<file path="config.mk">
export PLATFORM = ihp-sg13g2
export DESIGN_NAME = ps2_entry_ctrl
export DESIGN_NICKNAME = d
export VERILOG_FILES = /design/src/rtl/ps2_entry_pkg.sv /design/src/rtl/ps2_scan_to_ascii.sv /design/src/rtl/ps2_entry_ctrl.sv
export SDC_FILE = /design/constraint.sdc
export NUM_CORES = 1
export LEC_CHECK = 0
export BUFFER_PORTS_ARGS = -buffer_cell sg13g2_buf_2
export CORE_ASPECT_RATIO = 0.8
export CORE_MARGIN = 20
export CORE_UTILIZATION = 55
export CTS_BUF_LIST = sg13g2_buf_4
export DETAILED_ROUTE_END_ITERATION = 16
export HOLD_SLACK_MARGIN = 0.15
export PLACE_DENSITY = 0.85
export SLEW_MARGIN = 20
export SYNTH_ARGS = -nofsm -noshare
export SYNTH_HDL_FRONTEND = slang
export SYNTH_SLANG_ARGS = --single-unit
</file>
<file path="constraint.sdc">
create_clock -name clk -period 3.67 [get_ports clk]
set_input_delay 0.734 -clock clk [delete_from_list [all_inputs] [get_ports clk]]
set_output_delay 0.734 -clock clk [all_outputs]
set_load 0.02 [all_outputs]
</file>
<file path="src/rtl/ps2_entry_pkg.sv">
// Shared types and scancode constants for the PS/2 message-entry controller.
package ps2_entry_pkg;

    localparam int unsigned DEPTH_DEF    = 28;
    localparam int unsigned IDX_W_DEF    = 5;
    localparam logic [7:0]  PAD_BYTE_DEF = 8'h00;

    localparam logic [7:0] SC_BREAK  = 8'hF0;
    localparam logic [7:0] SC_EXT    = 8'hE0;
    localparam logic [7:0] SC_ENTER  = 8'h5A;
    localparam logic [7:0] SC_BKSP   = 8'h66;
    localparam logic [7:0] SC_ESC    = 8'h76;
    localparam logic [7:0] SC_LSHIFT = 8'h12;
    localparam logic [7:0] SC_RSHIFT = 8'h59;

    typedef enum logic [2:0] {
        ST_ENTRY = 3'd0,
        ST_BRK   = 3'd1,
        ST_EXT   = 3'd2,
        ST_CLEAR = 3'd3,
        ST_DONE  = 3'd4
    } state_e;

    function automatic logic is_shift_code(input logic [7:0] code);
        return (code == SC_LSHIFT) || (code == SC_RSHIFT);
    endfunction

endpackage

</file>
<file path="src/rtl/ps2_scan_to_ascii.sv">
// Combinational set-2 make-code to ASCII translation for letters, digits and space.
module ps2_scan_to_ascii
    import ps2_entry_pkg::*;
(
    input  logic [7:0] scancode,
    input  logic       shift,
    output logic [7:0] ascii,
    output logic       printable
);

    logic [7:0] lower;
    logic       letter;

    always_comb begin
        lower     = 8'h00;
        letter    = 1'b0;
        printable = 1'b1;
        case (scancode)
            8'h1C: begin lower = 8'h61; letter = 1'b1; end
            8'h32: begin lower = 8'h62; letter = 1'b1; end
            8'h21: begin lower = 8'h63; letter = 1'b1; end
            8'h23: begin lower = 8'h64; letter = 1'b1; end
            8'h24: begin lower = 8'h65; letter = 1'b1; end
            8'h2B: begin lower = 8'h66; letter = 1'b1; end
            8'h34: begin lower = 8'h67; letter = 1'b1; end
            8'h33: begin lower = 8'h68; letter = 1'b1; end
            8'h43: begin lower = 8'h69; letter = 1'b1; end
            8'h3B: begin lower = 8'h6A; letter = 1'b1; end
            8'h42: begin lower = 8'h6B; letter = 1'b1; end
            8'h4B: begin lower = 8'h6C; letter = 1'b1; end
            8'h3A: begin lower = 8'h6D; letter = 1'b1; end
            8'h31: begin lower = 8'h6E; letter = 1'b1; end
            8'h44: begin lower = 8'h6F; letter = 1'b1; end
            8'h4D: begin lower = 8'h70; letter = 1'b1; end
            8'h15: begin lower = 8'h71; letter = 1'b1; end
            8'h2D: begin lower = 8'h72; letter = 1'b1; end
            8'h1B: begin lower = 8'h73; letter = 1'b1; end
            8'h2C: begin lower = 8'h74; letter = 1'b1; end
            8'h3C: begin lower = 8'h75; letter = 1'b1; end
            8'h2A: begin lower = 8'h76; letter = 1'b1; end
            8'h1D: begin lower = 8'h77; letter = 1'b1; end
            8'h22: begin lower = 8'h78; letter = 1'b1; end
            8'h35: begin lower = 8'h79; letter = 1'b1; end
            8'h1A: begin lower = 8'h7A; letter = 1'b1; end
            8'h45: lower = 8'h30;
            8'h16: lower = 8'h31;
            8'h1E: lower = 8'h32;
            8'h26: lower = 8'h33;
            8'h25: lower = 8'h34;
            8'h2E: lower = 8'h35;
            8'h36: lower = 8'h36;
            8'h3D: lower = 8'h37;
            8'h3E: lower = 8'h38;
            8'h46: lower = 8'h39;
            8'h29: lower = 8'h20;
            default: printable = 1'b0;
        endcase
    end

    // Lowercase and uppercase ASCII letters differ only in bit 5.
    assign ascii = (shift && letter) ? (lower & 8'hDF) : lower;

endmodule

</file>
<file path="src/rtl/ps2_entry_ctrl.sv">
// PS/2 scancode to datastore write-port controller with Enter/Backspace/Escape handling.
// Optional feature macro: ENTRY_SHIFT_EN (shift-key tracking for uppercase letters).
module ps2_entry_ctrl
    import ps2_entry_pkg::*;
#(
    parameter int unsigned DEPTH    = DEPTH_DEF,
    parameter int unsigned IDX_W    = IDX_W_DEF,
    parameter logic [7:0]  PAD_BYTE = PAD_BYTE_DEF
) (
    input  logic             clk,
    input  logic             resetn,
    input  logic [7:0]       scan_byte,
    input  logic             scan_valid,
    output logic [7:0]       ds_data,
    output logic [IDX_W-1:0] ds_index,
    output logic             ds_we,
    output logic [IDX_W-1:0] msg_len,
    output logic             msg_done,
    output logic             busy,
    output logic             overflow
);

    localparam logic [IDX_W-1:0] DEPTH_L = IDX_W'(DEPTH);
    localparam logic [IDX_W-1:0] LAST_L  = IDX_W'(DEPTH - 1);
    localparam logic [IDX_W-1:0] ONE_L   = IDX_W'(1);

    state_e           state_q,    state_d;
    logic [IDX_W-1:0] len_q,      len_d;
    logic [IDX_W-1:0] sweep_q,    sweep_d;
    logic [7:0]       ds_data_q,  ds_data_d;
    logic [IDX_W-1:0] ds_index_q, ds_index_d;
    logic             ds_we_q,    ds_we_d;
    logic             done_q,     done_d;
    logic             busy_q,     busy_d;
    logic             ovf_q,      ovf_d;
    logic             shift_q,    shift_d;

    logic [7:0]       xl_ascii;
    logic             xl_printable;
    state_e           home_st;
    logic             wr_ok;

    ps2_scan_to_ascii u_xlat (
        .scancode  (scan_byte),
        .shift     (shift_q),
        .ascii     (xl_ascii),
        .printable (xl_printable)
    );

    // BRK/EXT fall back to DONE when the message is frozen, otherwise to ENTRY.
    assign home_st = done_q ? ST_DONE : ST_ENTRY;
    // A write landing right after another is dropped so strobes are never back to back.
    assign wr_ok   = !ds_we_q;

    always_comb begin
        state_d    = state_q;
        len_d      = len_q;
        sweep_d    = sweep_q;
        ds_data_d  = ds_data_q;
        ds_index_d = ds_index_q;
        ds_we_d    = 1'b0;
        done_d     = done_q;
        busy_d     = 1'b0;
        ovf_d      = ovf_q;
        shift_d    = shift_q;

        if (state_q == ST_CLEAR) begin
            ds_we_d    = 1'b1;
            ds_data_d  = PAD_BYTE;
            ds_index_d = sweep_q;
            busy_d     = 1'b1;
            sweep_d    = sweep_q + ONE_L;
            if (sweep_q == LAST_L) begin
                state_d = ST_ENTRY;
            end
        end else if (scan_valid) begin
            if (scan_byte == SC_ESC) begin
                // First sweep pulse (index 0) issues on the Escape edge itself.
                state_d    = ST_CLEAR;
                ds_we_d    = 1'b1;
                ds_data_d  = PAD_BYTE;
                ds_index_d = '0;
                sweep_d    = ONE_L;
                busy_d     = 1'b1;
                len_d      = '0;
                done_d     = 1'b0;
                ovf_d      = 1'b0;
            end else begin
                case (state_q)
                    ST_ENTRY: begin
                        if (scan_byte == SC_BREAK) begin
                            state_d = ST_BRK;
                        end else if (scan_byte == SC_EXT) begin
                            state_d = ST_EXT;
                        end else if (xl_printable) begin
                            if (len_q == DEPTH_L) begin
                                ovf_d = 1'b1;
                            end else if (wr_ok) begin
                                ds_we_d    = 1'b1;
                                ds_data_d  = xl_ascii;
                                ds_index_d = len_q;
                                len_d      = len_q + ONE_L;
                            end
                        end else if (scan_byte == SC_BKSP) begin
                            if ((len_q != '0) && wr_ok) begin
                                ds_we_d    = 1'b1;
                                ds_data_d  = PAD_BYTE;
                                ds_index_d = len_q - ONE_L;
                                len_d      = len_q - ONE_L;
                            end
                        end else if (scan_byte == SC_ENTER) begin
                            if (len_q != '0) begin
                                done_d  = 1'b1;
                                state_d = ST_DONE;
                            end
                        end else begin
`ifdef ENTRY_SHIFT_EN
                            if (is_shift_code(scan_byte)) begin
                                shift_d = 1'b1;
                            end
`endif
                        end
                    end
                    ST_DONE: begin
                        if (scan_byte == SC_BREAK) begin
                            state_d = ST_BRK;
                        end else if (scan_byte == SC_EXT) begin
                            state_d = ST_EXT;
                        end else begin
`ifdef ENTRY_SHIFT_EN
                            if (is_shift_code(scan_byte)) begin
                                shift_d = 1'b1;
                            end
`endif
                        end
                    end
                    ST_BRK: begin
`ifdef ENTRY_SHIFT_EN
                        if (is_shift_code(scan_byte)) begin
                            shift_d = 1'b0;
                        end
`endif
                        state_d = home_st;
                    end
                    ST_EXT: begin
                        state_d = (scan_byte == SC_BREAK) ? ST_BRK : home_st;
                    end
                    default: state_d = ST_ENTRY;
                endcase
            end
        end
    end

    always_ff @(posedge clk or negedge resetn) begin
        if (!resetn) begin
            state_q    <= ST_ENTRY;
            len_q      <= '0;
            sweep_q    <= '0;
            ds_data_q  <= '0;
            ds_index_q <= '0;
            ds_we_q    <= 1'b0;
            done_q     <= 1'b0;
            busy_q     <= 1'b0;
            ovf_q      <= 1'b0;
            shift_q    <= 1'b0;
        end else begin
            state_q    <= state_d;
            len_q      <= len_d;
            sweep_q    <= sweep_d;
            ds_data_q  <= ds_data_d;
            ds_index_q <= ds_index_d;
            ds_we_q    <= ds_we_d;
            done_q     <= done_d;
            busy_q     <= busy_d;
            ovf_q      <= ovf_d;
            shift_q    <= shift_d;
        end
    end

    assign ds_data  = ds_data_q;
    assign ds_index = ds_index_q;
    assign ds_we    = ds_we_q;
    assign msg_len  = len_q;
    assign msg_done = done_q;
    assign busy     = busy_q;
    assign overflow = ovf_q;

endmodule

</file>
==> results of run 1 <==
[layout by cell type, fill, tap and decap left out]
cell type  instances
nor4_2             1
or2_2              1
nor2_2             1
nand2b_1          12
nor3_1            22
a22oi_1           10
nor4_1             5
a21oi_1           15
and3_1             3
inv_1             17
buf_4              9
o21ai_1           43
and4_1             4
or4_1              2
dfrbpq_1          29
nand2_1           30
xor2_1             2
mux2_1            18
nand3_1           20
a21o_1             7
xnor2_1            3
or2_1              6
buf_1             31
nand4_1            6
tielo              1
nand3b_1          12
nor2_1            37
buf_2             31
nor2b_1            8
and2_1            10
a221oi_1           8
[final cells by class]
| cell class | count | area [sq um] |
|---|---|---|
| fillers | 437 | 3160 |
| multi-input cells | 286 | 2870 |
| flip-flops and latches | 29 | 1420 |
| repair buffers | 62 | 506 |
| clock buffers | 9 | 131 |
| inverters | 14 | 76.2 |
| clock inverters | 3 | 16.3 |
| tie cells | 1 | 7.26 |
[registers in the layout, summed over array words and instances, names as in the netlist]
| name | flops |
|---|---|
| busy | 1 |
| ds_data | 7 |
| ds_index | 5 |
| ds_we | 1 |
| msg_done | 1 |
| msg_len | 5 |
| overflow | 1 |
| state_q | 3 |
| sweep_q | 5 |
[synthesized netlist by cell type]
| cell | n | area [sq um] |
|---|---|---|
| a21oi_1 | 15 | 136 |
| buf_4 | 3 | 43.5 |
| nor2_1 | 37 | 269 |
| or4_1 | 2 | 29.0 |
| buf_8 | 7 | 165 |
| nor3_1 | 22 | 200 |
| and4_1 | 4 | 58.1 |
| nor4_2 | 1 | 21.8 |
| a22oi_1 | 10 | 108 |
| tielo | 1 | 7.26 |
| nor2_2 | 1 | 10.9 |
| o21ai_1 | 43 | 390 |
| a221oi_1 | 8 | 116 |
| and3_1 | 3 | 38.1 |
| nand3b_1 | 12 | 152 |
| or2_1 | 6 | 54.4 |
| and2_1 | 10 | 90.7 |
| nand3_1 | 20 | 181 |
| nand2_1 | 30 | 218 |
| dfrbpq_1 | 29 | 1420 |
| nand2b_1 | 12 | 109 |
| nand4_1 | 6 | 65.3 |
| xor2_1 | 2 | 29.0 |
| a21o_1 | 7 | 88.9 |
| buf_2 | 4 | 36.3 |
| buf_1 | 12 | 87.1 |
| nor4_1 | 5 | 54.4 |
| inv_1 | 14 | 76.2 |
| nor2b_1 | 8 | 72.6 |
| xnor2_1 | 3 | 43.5 |
| or2_2 | 1 | 10.9 |
| mux2_1 | 18 | 327 |
[critical path, stage by stage]
cell,delay [ps]
buf_2,60
buf_1,150
buf_1,180
nor2_1,80
a22oi_1,160
o21ai_1,100
a221oi_1,230
nand4_1,300
a22oi_1,240
buf_1,230
mux2_1,210
a21o_1,110
[per-layer routing]
metal / up-vias / GRT usage / part of all wire
Metal5: - / 0 / 0.0040
Metal4: 4 / 0 / 0.051
Metal3: 133 / 0.134 / 0.48
Metal2: 1276 / 0.178 / 0.47
Metal1: 1375 / - / -
[worst max path at each step]
stage	end	from	cells after the start	slack, ps
floorplan	ds_data[0]$_DFFE_PN0P_	scan_byte[6]	12	1330
global placement	ds_data[3]$_DFFE_PN0P_	scan_byte[4]	12	800
detailed placement	ds_data[2]$_DFFE_PN0P_	scan_byte[4]	12	770
CTS	ds_data[2]$_DFFE_PN0P_	scan_byte[4]	12	1000
global route	msg_len[3]$_DFFE_PN0P_	scan_byte[4]	12	790
finish	msg_len[3]$_DFFE_PN0P_	scan_byte[4]	12	980
[cell families after synthesis]
kind of cell	share of synthesized area
simple gates	0.347
compound gates	0.178
buf+inv	0.0867
flops	0.302
mux	0.0693
xor+xnor	0.0154
other cells	0.00154
[through the flow]
stage                     std cells  instance area [sq um]  setup WS (ps)   util
after floorplan                 356                   4710           1330      -
after global placement          392                   4880            797  0.596
after detailed placement        392                   4880            771  0.596
after CTS                       404                   5030           1000  0.614
after global routing            404                   5030            795  0.614
final                           404                   5030            978  0.614
[power by group]
| part | switching [uW] | internal [uW] | total (uW) |
|---|---|---|---|
| registers | 68.8 | 574 | 643 |
| logic | 244 | 197 | 441 |
| clock network | 77.2 | 91.8 | 169 |
==> impl_metrics.yaml, run 1 <==
sta:
  rsz0062_at_grt: "no"
  slew_headroom: 0.835
  drv_fanout: 0
  fin_tns_setup_ps: 0
  fin_crit_sh: 0.734
  drv_slew: 0
  setup_viol: 0
  timing.hold.ws_ps: 302
  clock.fmax_mhz: 371
  period_minus_slack_ps: 2690
  finalHoldViolCount: 0
  finalClockSkew_ps: 7.73
  tightest_slew_ps: 414
min_path:
  hold_path.class: "reg -> reg"
  min_path_cells: 2
  whs_endpoint: "overflow$_DFFE_PN0P_"
  min_from: "overflow$_DFFE_PN0P_"
clocking:
  cts_buffers: 9
  post_cts.repair.setup_buffers: 0
  cts_tree: "built"
  clkSinkCount: 29
  path_clk_slew_ps: 40
  cts_root_buffer: "buf_4"
  cts_hold_buffers: 0
  htreeDepth: 3
  ctsResizeCount: 0
  cts_max_path_buffers: 2
  insertion_delay_ps: 220
route:
  drcViolationCount: 0
  finalWirelength_um: 9770
  wl_metal2_um: 4560
  ant_nets: 0
  dr.first_iter.drc_count: 160
  vias: 2788
  dr.pass1.iters: 5
  vias_per_cell: 6.90
  route.metal3.wl_um: 4670
  metal4WireLength_um: 495
  routedWlPerCell_um: 24.2
placement:
  place_congestion: 0.494
  io_buffers: 31
  hpwl_um: 7660
grt:
  grt_max_degree: 9
  grt_usage: 0.0769
  antenna_found_initial: 0
  first_global_vias: 2629
  grt-ovfl-total: 0
  grt_pass1_wl_um: 15900
setup_path:
  path_class: "in -> reg"
  required_ps: 3780
  reg2reg_from: "msg_len[0]$_DFFE_PN0P_"
  setup.worst_path.end_class: "register"
  cp_max_fo: 8
  rr_worst_depth: 8
  start_kind: "primary input"
  worstPathArrival_ps: 2800
  reg2reg_slack_ps: 1790
  reg2reg_to: "ds_data[2]$_DFFE_PN0P_"
yosys:
  synth_seq_cells: 29
  syn_avg_cell_area_sq_um: 13.2
  synthCells: 356
  synth_warnings: 1
  synth_seq_area_share: 0.302
  synth_cell_types: 32
  synth_area_sq_um: 4710
  synth_nets: 367
die:
  die_height_um: 123
  die_x_um: 143
  dieArea_sq_um: 17600
  core_area_sq_um: 8190
  rows: 21
  initial_core_util: 0.575
  well_tap_count: 0
  ios: 33
final_layout:
  drive_above_1_share: 0.106
  synthToLayoutAreaGrowth_pct: 6.82
  fin_nets: 414
  antenna_cells: 0
power_and_ir_drop:
  peakVddDrop_uv: 2470
  power_uw: 1250
  pwr_density_cell_nw_per_um2: 249
  p_leak_uw: 0.223
status:
  status: "finished clean"
flow_run:
  cap_violations: 0
Power figures use the tool's default switching activity.
==> inputs of run 2 (changes only) <==
Settings changed: PLACE_DENSITY 0.85 to 0.88.
Clock period 3.67 ns to 2.3 ns, I/O delays scaled along.
==> impl_metrics.yaml, run 2 (synthesis results as in run 1) <==
grt:
  grt_usage: 0.0791
  grt_max_degree: 9
  grt_pass1_wl_um: 16300
  grt-ovfl-total: 0
  antenna_found_initial: 0
  first_global_vias: 2763
setup_path:
  path_class: "in -> reg"
  startpoint: "scan_byte[4]"
  worstPathArrival_ps: 2170
  required_ps: 2400
  rr_worst_depth: 8
  setup.worst_path.end_class: "register"
  critPathCapture: "msg_len[4]$_DFFE_PN0P_"
  start_kind: "primary input"
  reg2reg_to: "msg_len[4]$_DFFE_PN0P_"
  reg2reg_from: "msg_len[1]$_DFFE_PN0P_"
  cp_max_fo: 8
  reg2reg_slack_ps: 610
clocking:
  ctsResizeCount: 0
  cts_hold_buffers: 0
  cts_root_buffer: "buf_4"
  post_cts.repair.setup_buffers: 0
  insertion_delay_ps: 220
  cts_max_path_buffers: 2
  clkSinkCount: 29
  path_clk_slew_ps: 40
  cts_tree: "built"
  cts_buffers: 9
  htreeDepth: 3
min_path:
  hold_path.class: "reg -> reg"
flow_run:
  cap_violations: 0
power_and_ir_drop:
  p_leak_uw: 0.212
  pwr_density_cell_nw_per_um2: 391
  peakVddDrop_uv: 3680
sta:
  drv_fanout: 0
  fin_crit_sh: 0.899
  period_minus_slack_ps: 2070
  rsz0062_at_grt: "no"
  slew_headroom: 0.896
  fin_tns_setup_ps: 0
  finalClockSkew_ps: 8.35
  timing.hold.ws_ps: 307
  drv_slew: 0
  setup_viol: 0
  finalHoldViolCount: 0
  tightest_slew_ps: 260
  clock.fmax_mhz: 483
final_layout:
  synthToLayoutAreaGrowth_pct: 9.44
  fin_nets: 430
  fillers: 455
  final_util: 0.629
  largest_register_ffs: 7
  antenna_cells: 0
  drive_above_1_share: 0.112
  final_cell_mix: "43 x o21ai_1, 43 x buf_1, 37 x nor2_1"
die:
  initial_core_util: 0.575
  die_height_um: 123
  die_x_um: 143
  rows: 21
  ios: 33
  well_tap_count: 0
  dieArea_sq_um: 17600
  core_area_sq_um: 8190
status:
  status: "finished clean"
route:
  vias_per_cell: 6.90
  dr.first_iter.drc_count: 209
  routedWlPerCell_um: 24.4
  drcViolationCount: 0
  vias: 2897
  finalWirelength_um: 10200
  dr.pass1.iters: 5
  ant_nets: 0
placement:
  io_buffers: 31
  hpwl_um: 8190
  place_congestion: 0.540
## run 2: changes by cell type in the layout (fill, tap and decap cells not counted)
cell	change
buf_2	+4
buf_1	+12
## run 2: layout make-up
class                   count  area, sq um  share of cell area
clock buffers               9          131              0.0253
clock inverters             3         16.3             0.00317
inverters                  14         76.2              0.0148
multi-input cells         286         2870               0.558
flip-flops and latches     29         1420               0.276
tie cells                   1         7.26             0.00141
repair buffers             78          630               0.122
## run 2: where the power goes
group,internal [uW],switching (uW),total [uW]
Clock,147,122,269
Sequential,916,102,1020
Combinational,319,407,726
Total,1380,632,2010
## run 2: critical path, cell delays in order
cell	delay, ps
buf_2	80
buf_1	150
nor2_1	80
a22oi_1	160
o21ai_1	90
a221oi_1	240
nand4_1	250
a22oi_1	120
buf_1	200
mux2_1	210
a21o_1	130
## run 2: routing by layer
metal   track usage  share of wire  wire (um)
Metal2        0.184           0.45       4640
Metal5            0         0.0015         15
Metal4     0.000766          0.067        681
Metal3        0.136           0.48       4900
## run 2: worst min path at each step
stage	to	from	cells after the start
after CTS	ds_data[5]$_DFFE_PN0P_	ds_data[5]$_DFFE_PN0P_	2
final	ds_data[5]$_DFFE_PN0P_	ds_data[5]$_DFFE_PN0P_	2
after global routing	ds_data[6]$_DFFE_PN0P_	ds_data[6]$_DFFE_PN0P_	1
after global placement	overflow$_DFFE_PN0P_	overflow$_DFFE_PN0P_	2
after detailed placement	ds_data[5]$_DFFE_PN0P_	ds_data[5]$_DFFE_PN0P_	2
after floorplan	sweep_q[4]$_DFFE_PN0P_	sweep_q[4]$_DFFE_PN0P_	1
## run 2: through the flow
step | area (sq um) | power (uW) | worst slack (ps) | instances
global placement | 5010 | 1720 | 159 | 408
detailed placement | 5010 | 1750 | 53.0 | 408
finish | 5150 | 2010 | 232 | 420
CTS | 5150 | 2020 | 302 | 420
global route | 5150 | 2120 | 134 | 420
floorplan | 4710 | 1520 | 235 | 356
